## src/rtl/uart_frame_sampler.sv

```systemverilog
// Frame-level UART RX sampler: per-bit majority vote over a window centred mid-bit.
// Optional unanimity (noise) flag enabled by defining UART_FRAME_SAMPLER_NOISE_EN.
module uart_frame_sampler #(
   parameter  int OVERSAMPLE = 16,
   parameter  int WINDOW     = 5,
   parameter  int NUM_BITS   = 10,
   localparam int BI_W       = (NUM_BITS > 1) ? $clog2(NUM_BITS) : 1
) (
   input  logic            clk,
   input  logic            rst_n,
   input  logic            sample_trigger,
   input  logic            start,
   input  logic            raw_data,
   output logic            estimated_data,
   output logic            estimate_ready,
   output logic            estimate_noisy,
   output logic [BI_W-1:0] bit_index,
   output logic            busy,
   output logic            frame_done
);

   localparam int PH_W      = $clog2(OVERSAMPLE);
   localparam int PC_W      = $clog2(WINDOW + 1);
   localparam int EST_PHASE = OVERSAMPLE / 2 + (WINDOW - 1) / 2;
   localparam int MAJORITY  = (WINDOW + 1) / 2;

   typedef enum logic {
      S_IDLE,
      S_COLLECT
   } state_e;

   state_e            state_q, state_d;
   logic [PH_W-1:0]   phase_q, phase_d;
   logic [BI_W-1:0]   bit_cnt_q, bit_cnt_d;
   logic [WINDOW-1:0] win_q, win_d;
   logic              data_q, data_d;
   logic              noisy_q, noisy_d;
   logic [BI_W-1:0]   idx_q, idx_d;
   logic              ready_q, ready_d;
   logic              done_q, done_d;

   logic [WINDOW-1:0] win_shift;
   logic [PC_W-1:0]   ones;
   logic              noisy_vote;

   function automatic logic [PC_W-1:0] popcount(input logic [WINDOW-1:0] v);
      logic [PC_W-1:0] n;
      n = '0;
      for (int i = 0; i < WINDOW; i++) begin
         n = n + PC_W'(v[i]);
      end
      return n;
   endfunction

   // The vote includes the sample arriving on this very trigger.
   assign win_shift = WINDOW'({win_q, raw_data});
   assign ones      = popcount(win_shift);

`ifdef UART_FRAME_SAMPLER_NOISE_EN
   assign noisy_vote = (ones != '0) && (ones != PC_W'(WINDOW));
`else
   assign noisy_vote = 1'b0;
`endif

   always_comb begin
      state_d   = state_q;
      phase_d   = phase_q;
      bit_cnt_d = bit_cnt_q;
      win_d     = win_q;
      data_d    = data_q;
      noisy_d   = noisy_q;
      idx_d     = idx_q;
      ready_d   = 1'b0;
      done_d    = 1'b0;
      // start has priority: a coincident trigger is dropped, not counted.
      if (start) begin
         state_d   = S_COLLECT;
         phase_d   = '0;
         bit_cnt_d = '0;
         win_d     = '0;
      end else if ((state_q == S_COLLECT) && sample_trigger) begin
         win_d   = win_shift;
         phase_d = (phase_q == PH_W'(OVERSAMPLE - 1)) ? '0 : phase_q + PH_W'(1);
         if (phase_q == PH_W'(EST_PHASE)) begin
            data_d    = (ones >= PC_W'(MAJORITY));
            noisy_d   = noisy_vote;
            idx_d     = bit_cnt_q;
            ready_d   = 1'b1;
            bit_cnt_d = bit_cnt_q + BI_W'(1);
            if (bit_cnt_q == BI_W'(NUM_BITS - 1)) begin
               done_d  = 1'b1;
               state_d = S_IDLE;
            end
         end
      end
   end

   always_ff @(posedge clk or negedge rst_n) begin
      if (!rst_n) begin
         state_q   <= S_IDLE;
         phase_q   <= '0;
         bit_cnt_q <= '0;
         win_q     <= '0;
         data_q    <= 1'b0;
         noisy_q   <= 1'b0;
         idx_q     <= '0;
         ready_q   <= 1'b0;
         done_q    <= 1'b0;
      end else begin
         state_q   <= state_d;
         phase_q   <= phase_d;
         bit_cnt_q <= bit_cnt_d;
         win_q     <= win_d;
         data_q    <= data_d;
         noisy_q   <= noisy_d;
         idx_q     <= idx_d;
         ready_q   <= ready_d;
         done_q    <= done_d;
      end
   end

   assign estimated_data = data_q;
   assign estimate_noisy = noisy_q;
   assign bit_index      = idx_q;
   assign estimate_ready = ready_q;
   assign frame_done     = done_q;
   assign busy           = (state_q == S_COLLECT);

endmodule

```

## config.mk

```make
export PLATFORM = ihp-sg13g2
export DESIGN_NAME = uart_frame_sampler
export DESIGN_NICKNAME = d
export VERILOG_FILES = /design/src/rtl/uart_frame_sampler.sv
export SDC_FILE = /design/constraint.sdc
export NUM_CORES = 1
export LEC_CHECK = 0
export BUFFER_PORTS_ARGS = -buffer_cell sg13g2_buf_2
export CAP_MARGIN = 20
export CELL_PAD_IN_SITES_DETAIL_PLACEMENT = 0
export CELL_PAD_IN_SITES_GLOBAL_PLACEMENT = 2
export CORE_MARGIN = 24
export CORE_UTILIZATION = 35
export CTS_BUF_LIST = sg13g2_buf_8
export DETAILED_ROUTE_END_ITERATION = 16
export PLACE_DENSITY = 0.71
export SYNTH_ARGS = -nofsm -noshare
export SYNTH_HDL_FRONTEND = slang
export SYNTH_SLANG_ARGS = --single-unit
```

## constraint.sdc

```tcl
create_clock -name clk -period 1.5 [get_ports clk]
set_clock_uncertainty 0.15 [all_clocks]
set_input_delay 0.3 -clock clk [delete_from_list [all_inputs] [get_ports clk]]
set_output_delay 0.3 -clock clk [all_outputs]
set_load 0.1 [all_outputs]
```

==> results.ini, run 1 <==
[hold_path]
hold_depth = 2
hp-start = estimated_data
hold_end = estimated_data
holdCritPathClass = flop to flop

[clock_tree]
cts.clk_slew.worst_paths_ps = 30
cts_tree = built
cts_resized = 0
clock_sinks = 20
cts_hold_buffers = 0
cts_buffer_depth = 2
cts_setup_buffers = 0
clock_latency_ps = 140
h-tree-depth = 2
cts-root-buf = buf_8
cts_buffers = 5

[routing]
drc = 0
wl_metal3_um = 1180
metal4_length_um = 11
viasPerCell = 5.91
wl_metal2_um = 1360
ant_nets = 0
firstDrtPassIters = 4
first_iter_violations = 24
via_count = 626
drt_wl_total_um = 2560
wl_per_cell_um = 24.1

[global_route]
grt_use_total_pct = 2.87
grt_max_degree = 9
grtUsagemetal3_pct = 4.82
metal2_usage_pct = 6.90
top_usage_layer = Metal2
grt_use_metal4_pct = 0
grt_pass1_wl_um = 4190
overflow = 0
antenna_found_initial = 0
grt_pass1_vias = 649

[worst_setup_path]
cp-end-kind = flop
cp.required_ps = 1370
crit_type = flop to flop
critPathArrivalTime_ps = 1040
ff2ff_setup_slack_ps = 330
r2r-start = busy
path_max_fanout = 8
reg2regPathDepth = 4
start_kind = flop
timing.rr.end = bit_index[2]

[power]
power.internal_w = 0.000987
power.share.sequential_pct = 63.5
leakage_nw = 165
max-vdd-ir-drop_uv = 2200
power.share.combinational_pct = 3.5
cellPowerDensity_nw_per_um2 = 607
p_sw_share_pct = 14.7
netSwitchingPower_w = 0.000170
clockPowerShare_pct = 33.0

[synthesis]
yosysMostFrequentCell = dfrbpq_1
ys.flop_type = dfrbpq_1
syn_area_sq_um = 1660
synthCells = 87
ys_warn_count = 1
yosysTopAreaCell = dfrbpq_1
syn_nets = 92
synthTopCellsByCount = 20 x dfrbpq_1, 12 x nand2_1, 11 x nor2_1
synth.distinct_cells = 24
ys_seq_area_share_pct = 58.9
ys_ff_latch = 20
synth_area_leaders = dfrbpq_1 59%, nand2_1 5.2%, mux2_2 4.8%
yosysTopAreaCellShare_pct = 58.9
postSynthAreaPerCell_sq_um = 19.1

[timing]
setup_tns_ps = 0
hold_viol_final = 0
fmax_mhz = 854
relSlewSlack_pct = 90.8
grt_setup_unrepaired = false
drv_slew = 0
worst_pin_slew_ps = 231
final.min_clock_period_ps = 1170
setup_viol = 0
drv_fanout = 0
period_share_pct = 78.0
whs_ps = 142

[job]
drv_cap = 0

[floorplan]
die_y_um = 117
start_util_pct = 37.7
nWellTaps = 0
die_w_um = 117
dieArea_sq_um = 13700
io_pins = 14
rows = 17
core_area_sq_um = 4410

[cells_and_area]
area_growth_pct = 14.5
stdcell_count = 106
fin_nets = 113
layout-drive-gt1-share_pct = 23.6
antenna_cells = 0

[placed_design]
dp.cells = 101
hpwl_um = 1940
gp_congestion = 0.486
portBuffers = 12

[status]
outcome = finished, final reports clean

==> stage by stage <==
stage | util, % | power, W | area, sq um | setup WS [ps]
final | 43.2 | 0.00116 | 1910 | 330
after global routing | 43.2 | 0.00119 | 1910 | 184
after CTS | 43.2 | 0.00117 | 1910 | 307
after detailed placement | 40.5 | 0.000782 | 1790 | 172
after global placement | 40.5 | 0.000781 | 1790 | 163
after floorplan | - | 0.000763 | 1660 | 5.04
==> state kept, by name, summed over array words and instances (netlist names) <==
| signal | cells |
|---|---|
| bit_cnt_q | 4 |
| bit_index | 4 |
| phase_q | 4 |
| win_q | 4 |
| busy | 1 |
| estimate_ready | 1 |
| estimated_data | 1 |
| frame_done | 1 |
==> kinds of logic after synthesis <==
kind of cell	count (synthesis)	synth area share [%]
buf+inv	5	1.96
xor+xnor	7	6.11
flops	20	58.9
compound gates	9	5.13
mux	5	5.89
other cells	1	0.436
simple gates	40	21.6
==> power groups by stage <==
stage                     registers, W  clock network, W  logic (W)
after CTS                     0.000735          0.000390  0.0000411
after floorplan               0.000739                 0  0.0000244
after global placement        0.000740                 0  0.0000410
final                         0.000735          0.000382  0.0000405
after detailed placement      0.000741                 0  0.0000409
after global routing          0.000735          0.000409  0.0000459
==> final cells by class <==
| type | instances | area [sq um] |
|---|---|---|
| tie cells | 1 | 7.26 |
| fillers | 271 | 2510 |
| flip-flops and latches | 20 | 980 |
| inverters | 2 | 10.9 |
| multi-input cells | 61 | 644 |
| repair buffers | 17 | 145 |
| clock buffers | 5 | 118 |
==> layout by cell type (no fill, tap or decap), drive strengths merged, types with 2 or more instances in the layout <==
cell    count
inv         2
a21oi       6
nor4        3
nand2b      4
xnor2       4
nand4       2
nand3       3
nand2      13
o21ai       2
mux2        5
dfrbpq     20
nor2       11
xor2        3
buf        22
==> routing by layer <==
layer   share of wire [%]  vias up
Metal1                  -      344
Metal2                 53      278
Metal3                 46        4
Metal4               0.43        0
Metal5                  0        -
==> worst max-delay path, stage by stage (launching register included) <==
cell	delay [ps]
dfrbpq_1	210
nand2_2	130
nor4_2	150
buf_1	190
mux2_2	220
==> how the worst max path moves through the flow <==
stage / start / endpoint / slack [ps] / depth (start not counted)
after detailed placement: sample_trigger / bit_index[2] / 170 / 5
after CTS: busy / bit_index[1] / 310 / 4
after floorplan: busy / bit_index[0] / 5 / 3
after global placement: sample_trigger / bit_index[1] / 160 / 5
final: busy / bit_index[2] / 330 / 4
after global routing: busy / estimated_data / 180 / 5
Power figures use the tool's default switching activity.
==> run 2: changes to the inputs <==
==> constraint.sdc (replaced) <==
create_clock -name clk -period 1.1 [get_ports clk]
set_clock_uncertainty 0.15 [all_clocks]
set_input_delay 0.22 -clock clk [delete_from_list [all_inputs] [get_ports clk]]
set_output_delay 0.22 -clock clk [all_outputs]
set_load 0.1 [all_outputs]
==> results.ini, run 2 (same netlist as run 1, synthesis figures left out) <==
[floorplan]
die_y_um = 117  ; unchanged
rows = 17  ; unchanged
dieArea_sq_um = 13700  ; unchanged
io_pins = 14  ; unchanged
nWellTaps = 0  ; unchanged
start_util_pct = 37.7  ; unchanged
core_area_sq_um = 4410  ; unchanged
die_w_um = 117  ; unchanged

[global_route]
grt_pass1_wl_um = 4380  ; +4.5%
grt_use_total_pct = 2.94  ; +0.066 points
grt_max_degree = 9  ; unchanged
antenna_found_initial = 0  ; unchanged
grt_pass1_vias = 737  ; +14%
overflow = 0  ; unchanged
grt_use_metal4_pct = 0  ; unchanged
metal2_usage_pct = 6.70  ; -0.20 points
grtUsagemetal3_pct = 5.21  ; +0.39 points
top_usage_layer = Metal2

[timing]
fmax_mhz = 954  ; +12%
drv_fanout = 0  ; unchanged
relSlewSlack_pct = 91.3  ; +0.55 points
whs_ps = 129  ; -13.2 ps
setup_viol = 0  ; unchanged
period_share_pct = 95.3  ; +17 points
grt_setup_unrepaired = true
drv_slew = 0  ; unchanged
final.min_clock_period_ps = 1050  ; -122 ps
worst_pin_slew_ps = 217  ; -13.7 ps
hold_viol_final = 0  ; unchanged

[clock_tree]
cts-root-buf = buf_8
cts_resized = 0  ; unchanged
cts.clk_slew.worst_paths_ps = 30  ; about the same
cts_setup_buffers = 0  ; unchanged
cts_hold_buffers = 0  ; unchanged
h-tree-depth = 2  ; unchanged
cts_buffers = 5  ; unchanged
clock_latency_ps = 140  ; about the same
cts_buffer_depth = 2  ; unchanged
cts_tree = built
clock_sinks = 20  ; unchanged

[worst_setup_path]
ff2ff_setup_slack_ps = 50  ; -280 ps
cp_cell_sequence = nand2b_2, nor4_2, buf_8, mux2_2
critPathArrivalTime_ps = 920  ; -120 ps
reg2regPathDepth = 4  ; unchanged
timing.rr.end = bit_index[3]
cp-end-kind = flop
r2r-start = phase_q[2]
slowest_stage = dfrbpq_1
slowest_delay_ps = 170  ; -50 ps
path_max_fanout = 8  ; unchanged
crit_type = flop to flop
start_kind = flop
cp.required_ps = 970  ; -400 ps

[power]
power.internal_w = 0.00136  ; +38%
max-vdd-ir-drop_uv = 1540  ; -30%
cellPowerDensity_nw_per_um2 = 783  ; +29%
clockPowerShare_pct = 33.4  ; +0.4 points
leakage_nw = 156  ; -5.4%
p_sw_share_pct = 14.9  ; +0.27 points
power_w = 0.00160  ; +38%
netSwitchingPower_w = 0.000239  ; +41%
power.share.sequential_pct = 62.4  ; -1.1 points
power.share.combinational_pct = 4.3  ; +0.8 points

[cells_and_area]
design_area_sq_um = 2040  ; +7.1%
fillerInstances = 274  ; +1.1%
stdcell_count = 120  ; +13%
fin_util_pct = 46.3  ; +3.1 points
fin_nets = 124  ; +9.7%
final_common_cell = dfrbpq_1
area_growth_pct = 22.7
final_cell_mix = 19 x dfrbpq_1, 14 x buf_2, 13 x buf_1
antenna_cells = 0  ; unchanged
layout-drive-gt1-share_pct = 25.8  ; +2.2 points

[placed_design]
portBuffers = 12  ; unchanged
dp.cells = 112  ; +11%
gp_congestion = 0.492  ; +1.2%
hpwl_um = 2120  ; +9.3%
place_area_sq_um = 1890  ; +5.7%

[routing]
ant_nets = 0  ; unchanged
via_count = 677  ; +8.1%
viasPerCell = 5.64  ; -4.5%
drc = 0  ; unchanged
wl_per_cell_um = 22.8  ; -5.3%
drt_wl_total_um = 2740  ; +7.2%
first_iter_violations = 20  ; -17%
firstDrtPassIters = 3  ; -1

[hold_path]
holdCritPathClass = primary input to flop
hold_depth = 3  ; +1
hold_end = win_q[0]
hp-start = raw_data

[status]
outcome = finished, final reports clean

[job]
drv_cap = 0  ; unchanged

==> run 2: cell types whose count changed in the layout (fill, tap and decap cells not counted) <==
cell / delta
dfrbpq_2: +1
nor3_1: -1
buf_2: +2
nor4_2: +1
buf_8: +1
nor3_2: +1
dfrbpq_1: -1
buf_1: +8
inv_1: +3
nor4_1: -1
==> run 2: critical path: cells and delay by family (launching register included) <==
kind                   cells  cell delay [ps]
AND/OR/NAND/NOR            2              310
multiplexers               1              170
flip-flops                 1              170
buffers and inverters      1              130
==> run 2: worst max-delay path by stage <==
stage / start / depth (start not counted) / to
floorplan: busy / 3 / bit_index[0]
global placement: sample_trigger / 6 / busy
detailed placement: sample_trigger / 6 / busy
CTS: busy / 5 / busy
global route: phase_q[2] / 5 / estimated_data
finish: phase_q[2] / 4 / bit_index[3]
==> run 2: power groups by stage <==
stage	Sequential [W]	Clock (W)	Combinational, W
2_1_floorplan	0.00101	0	0.0000337
5_1_grt	0.000998	0.000577	0.0000753
4_1_cts	0.000997	0.000544	0.0000674
6_report	0.000997	0.000534	0.0000681
3_5_place_dp	0.00101	0	0.0000671
3_3_place_gp	0.00101	0	0.0000661
==> run 2: area by class of cell <==
class | count | area, sq um | share of cell area, %
clock buffer | 5 | 118 | 5.78
timing repair buffer | 28 | 245 | 12.0
inverter | 2 | 10.9 | 0.533
multi-input combinational | 61 | 662 | 32.4
sequential | 20 | 982 | 48.1
clock inverter | 3 | 16.3 | 0.800
tie | 1 | 7.26 | 0.356
==> run 2: routing by layer <==
| layer | part of all wire (%) | wire, um |
|---|---|---|
| Metal2 | 51 | 1400 |
| Metal3 | 49 | 1340 |
| Metal4 | 0 | 0 |
| Metal5 | 0 | 0 |
==> run 2: metrics by stage <==
step | setup TNS (ps) | worst slack, ps
after global routing | -6.94 | -6.94
after global placement | -62.5 | -49.4
final | 0 | 51.4
after detailed placement | -87.6 | -50.3
after floorplan | -1450 | -202
after CTS | 0 | 26.1
==> run 3: changes to the inputs <==
--- a/config.mk
+++ b/config.mk
@@ -10,10 +10,10 @@
 export CELL_PAD_IN_SITES_DETAIL_PLACEMENT = 0
 export CELL_PAD_IN_SITES_GLOBAL_PLACEMENT = 2
 export CORE_MARGIN = 24
-export CORE_UTILIZATION = 35
+export CORE_UTILIZATION = 32
 export CTS_BUF_LIST = sg13g2_buf_8
 export DETAILED_ROUTE_END_ITERATION = 16
-export PLACE_DENSITY = 0.71
+export PLACE_DENSITY = 0.65
 export SYNTH_ARGS = -nofsm -noshare
 export SYNTH_HDL_FRONTEND = slang
 export SYNTH_SLANG_ARGS = --single-unit
==> results.ini, run 3 (same netlist as run 1, synthesis figures left out) <==
[global_route]
antenna_found_initial = 0  ; unchanged
grt_pass1_vias = 745  ; +1.1%
grt_max_degree = 9  ; unchanged
overflow = 0  ; unchanged
grt_pass1_wl_um = 4410  ; +0.82%
grt_use_total_pct = 2.92  ; -0.021 points

[timing]
fmax_mhz = 954  ; about the same
grt_setup_unrepaired = true
setup_viol = 0  ; unchanged
whs_ps = 129  ; +0.955 ps
final.min_clock_period_ps = 1050  ; -0.467 ps
relSlewSlack_pct = 91.3  ; about the same
drv_slew = 0  ; unchanged
hold_viol_final = 0  ; unchanged
worst_pin_slew_ps = 219  ; +1.34 ps
drv_fanout = 0  ; unchanged
period_share_pct = 95.3  ; about the same

[routing]
firstDrtPassIters = 4  ; +1
ant_nets = 0  ; unchanged
via_count = 678  ; +0.15%
viasPerCell = 5.65  ; +0.15%
first_iter_violations = 7  ; -65%
drt_wl_total_um = 2730  ; -0.37%
wl_per_cell_um = 22.7  ; -0.37%
drc = 0  ; unchanged

[floorplan]
nWellTaps = 0  ; unchanged
start_util_pct = 34.0  ; -3.8 points
die_w_um = 120  ; +2.7%
die_y_um = 120  ; +2.7%
io_pins = 14  ; unchanged
rows = 18  ; +1
dieArea_sq_um = 14400  ; +5.5%
core_area_sq_um = 4900  ; +11%

[power]
leakage_nw = 188  ; +20%
max-vdd-ir-drop_uv = 4180  ; +170%
cellPowerDensity_nw_per_um2 = 787  ; +0.48%

[placed_design]
gp_congestion = 0.509  ; +3.5%
portBuffers = 12  ; unchanged
dp.cells = 112  ; unchanged
hpwl_um = 2140  ; +1.3%

[cells_and_area]
fin_nets = 124  ; unchanged
layout-drive-gt1-share_pct = 25.0  ; -0.83 points
final_common_cell = dfrbpq_1
area_growth_pct = 22.0
final_cell_mix = 19 x dfrbpq_1, 14 x buf_2, 13 x buf_1
antenna_cells = 0  ; unchanged
stdcell_count = 120  ; unchanged

[clock_tree]
cts_resized = 0  ; unchanged
cts_hold_buffers = 0  ; unchanged
cts_setup_buffers = 0  ; unchanged
clock_latency_ps = 140  ; about the same
cts_buffers = 5  ; unchanged
cts.clk_slew.worst_paths_ps = 30  ; about the same
cts_buffer_depth = 2  ; unchanged
h-tree-depth = 2  ; unchanged
cts_tree = built
cts-root-buf = buf_8
clock_sinks = 20  ; unchanged

[hold_path]
holdCritPathClass = primary input to flop

[worst_setup_path]
crit_type = flop to flop
critPathArrivalTime_ps = 920  ; about the same
path_max_fanout = 8  ; unchanged
cp-end-kind = flop
cp.required_ps = 970  ; about the same
start_kind = flop

[job]
drv_cap = 0  ; unchanged

[status]
outcome = finished, final reports clean

-- run 3: changes by cell type in the layout (fill, tap and decap cells not counted) --
| cell | change |
|---|---|
| nor4_2 | -1 |
| nor4_1 | +1 |
-- run 3: critical path, stage by stage (launching register included) --
cell	delay, ps
dfrbpq_1	170
nand2b_2	140
nor4_2	170
buf_8	130
mux2_2	170
-- run 3: metrics by stage --
stage	TNS, ps	utilization, %	area, sq um	total power, W	worst slack [ps]
4_1_cts	0	41.3	2020	0.00161	25.2
2_1_floorplan	-1450	-	1670	0.00104	-202
3_5_place_dp	-134	38.6	1890	0.00107	-46.3
3_3_place_gp	-23.0	38.6	1890	0.00107	-23.0
6_report	0	41.4	2030	0.00160	51.8
5_1_grt	-9.33	41.4	2030	0.00166	-6.65
-- run 3: layout make-up --
cell class | count | area, sq um
Clock inverter | 3 | 16.3
Multi-Input combinational cell | 61 | 651
Fill cell | 307 | 2870
Sequential cell | 20 | 982
Inverter | 2 | 10.9
Tie cell | 1 | 7.26
Clock buffer | 5 | 118
Timing Repair Buffer | 28 | 245
-- run 3: per-layer routing --
layer | vias up | GRT usage, % | wire length [um]
Metal5 | - | 0 | 0
Metal4 | 0 | 0 | 0
Metal3 | 0 | 5.17 | 1390
Metal2 | 302 | 6.64 | 1340
Metal1 | 376 | - | -
-- run 3: report_power, final --
group | switching [W] | internal, W
Clock | 0.000191 | 0.000343
Sequential | 0.00000374 | 0.000993
Combinational | 0.0000427 | 0.0000241
Total | 0.000237 | 0.00136
-- run 3: path summary, 6_finish.rpt --
check,slack [ps],end,cells after the start,from
setup / recovery,50,bit_index[2],4,phase_q[2]
hold / removal,130,win_q[0],3,raw_data
setup reg to reg,50,bit_index[2],4,phase_q[2]
hold reg to reg,140,estimated_data,2,estimated_data
max in group asynchronous,460,bit_cnt_q[0],2,rst_n
min in group asynchronous,140,busy,1,rst_n
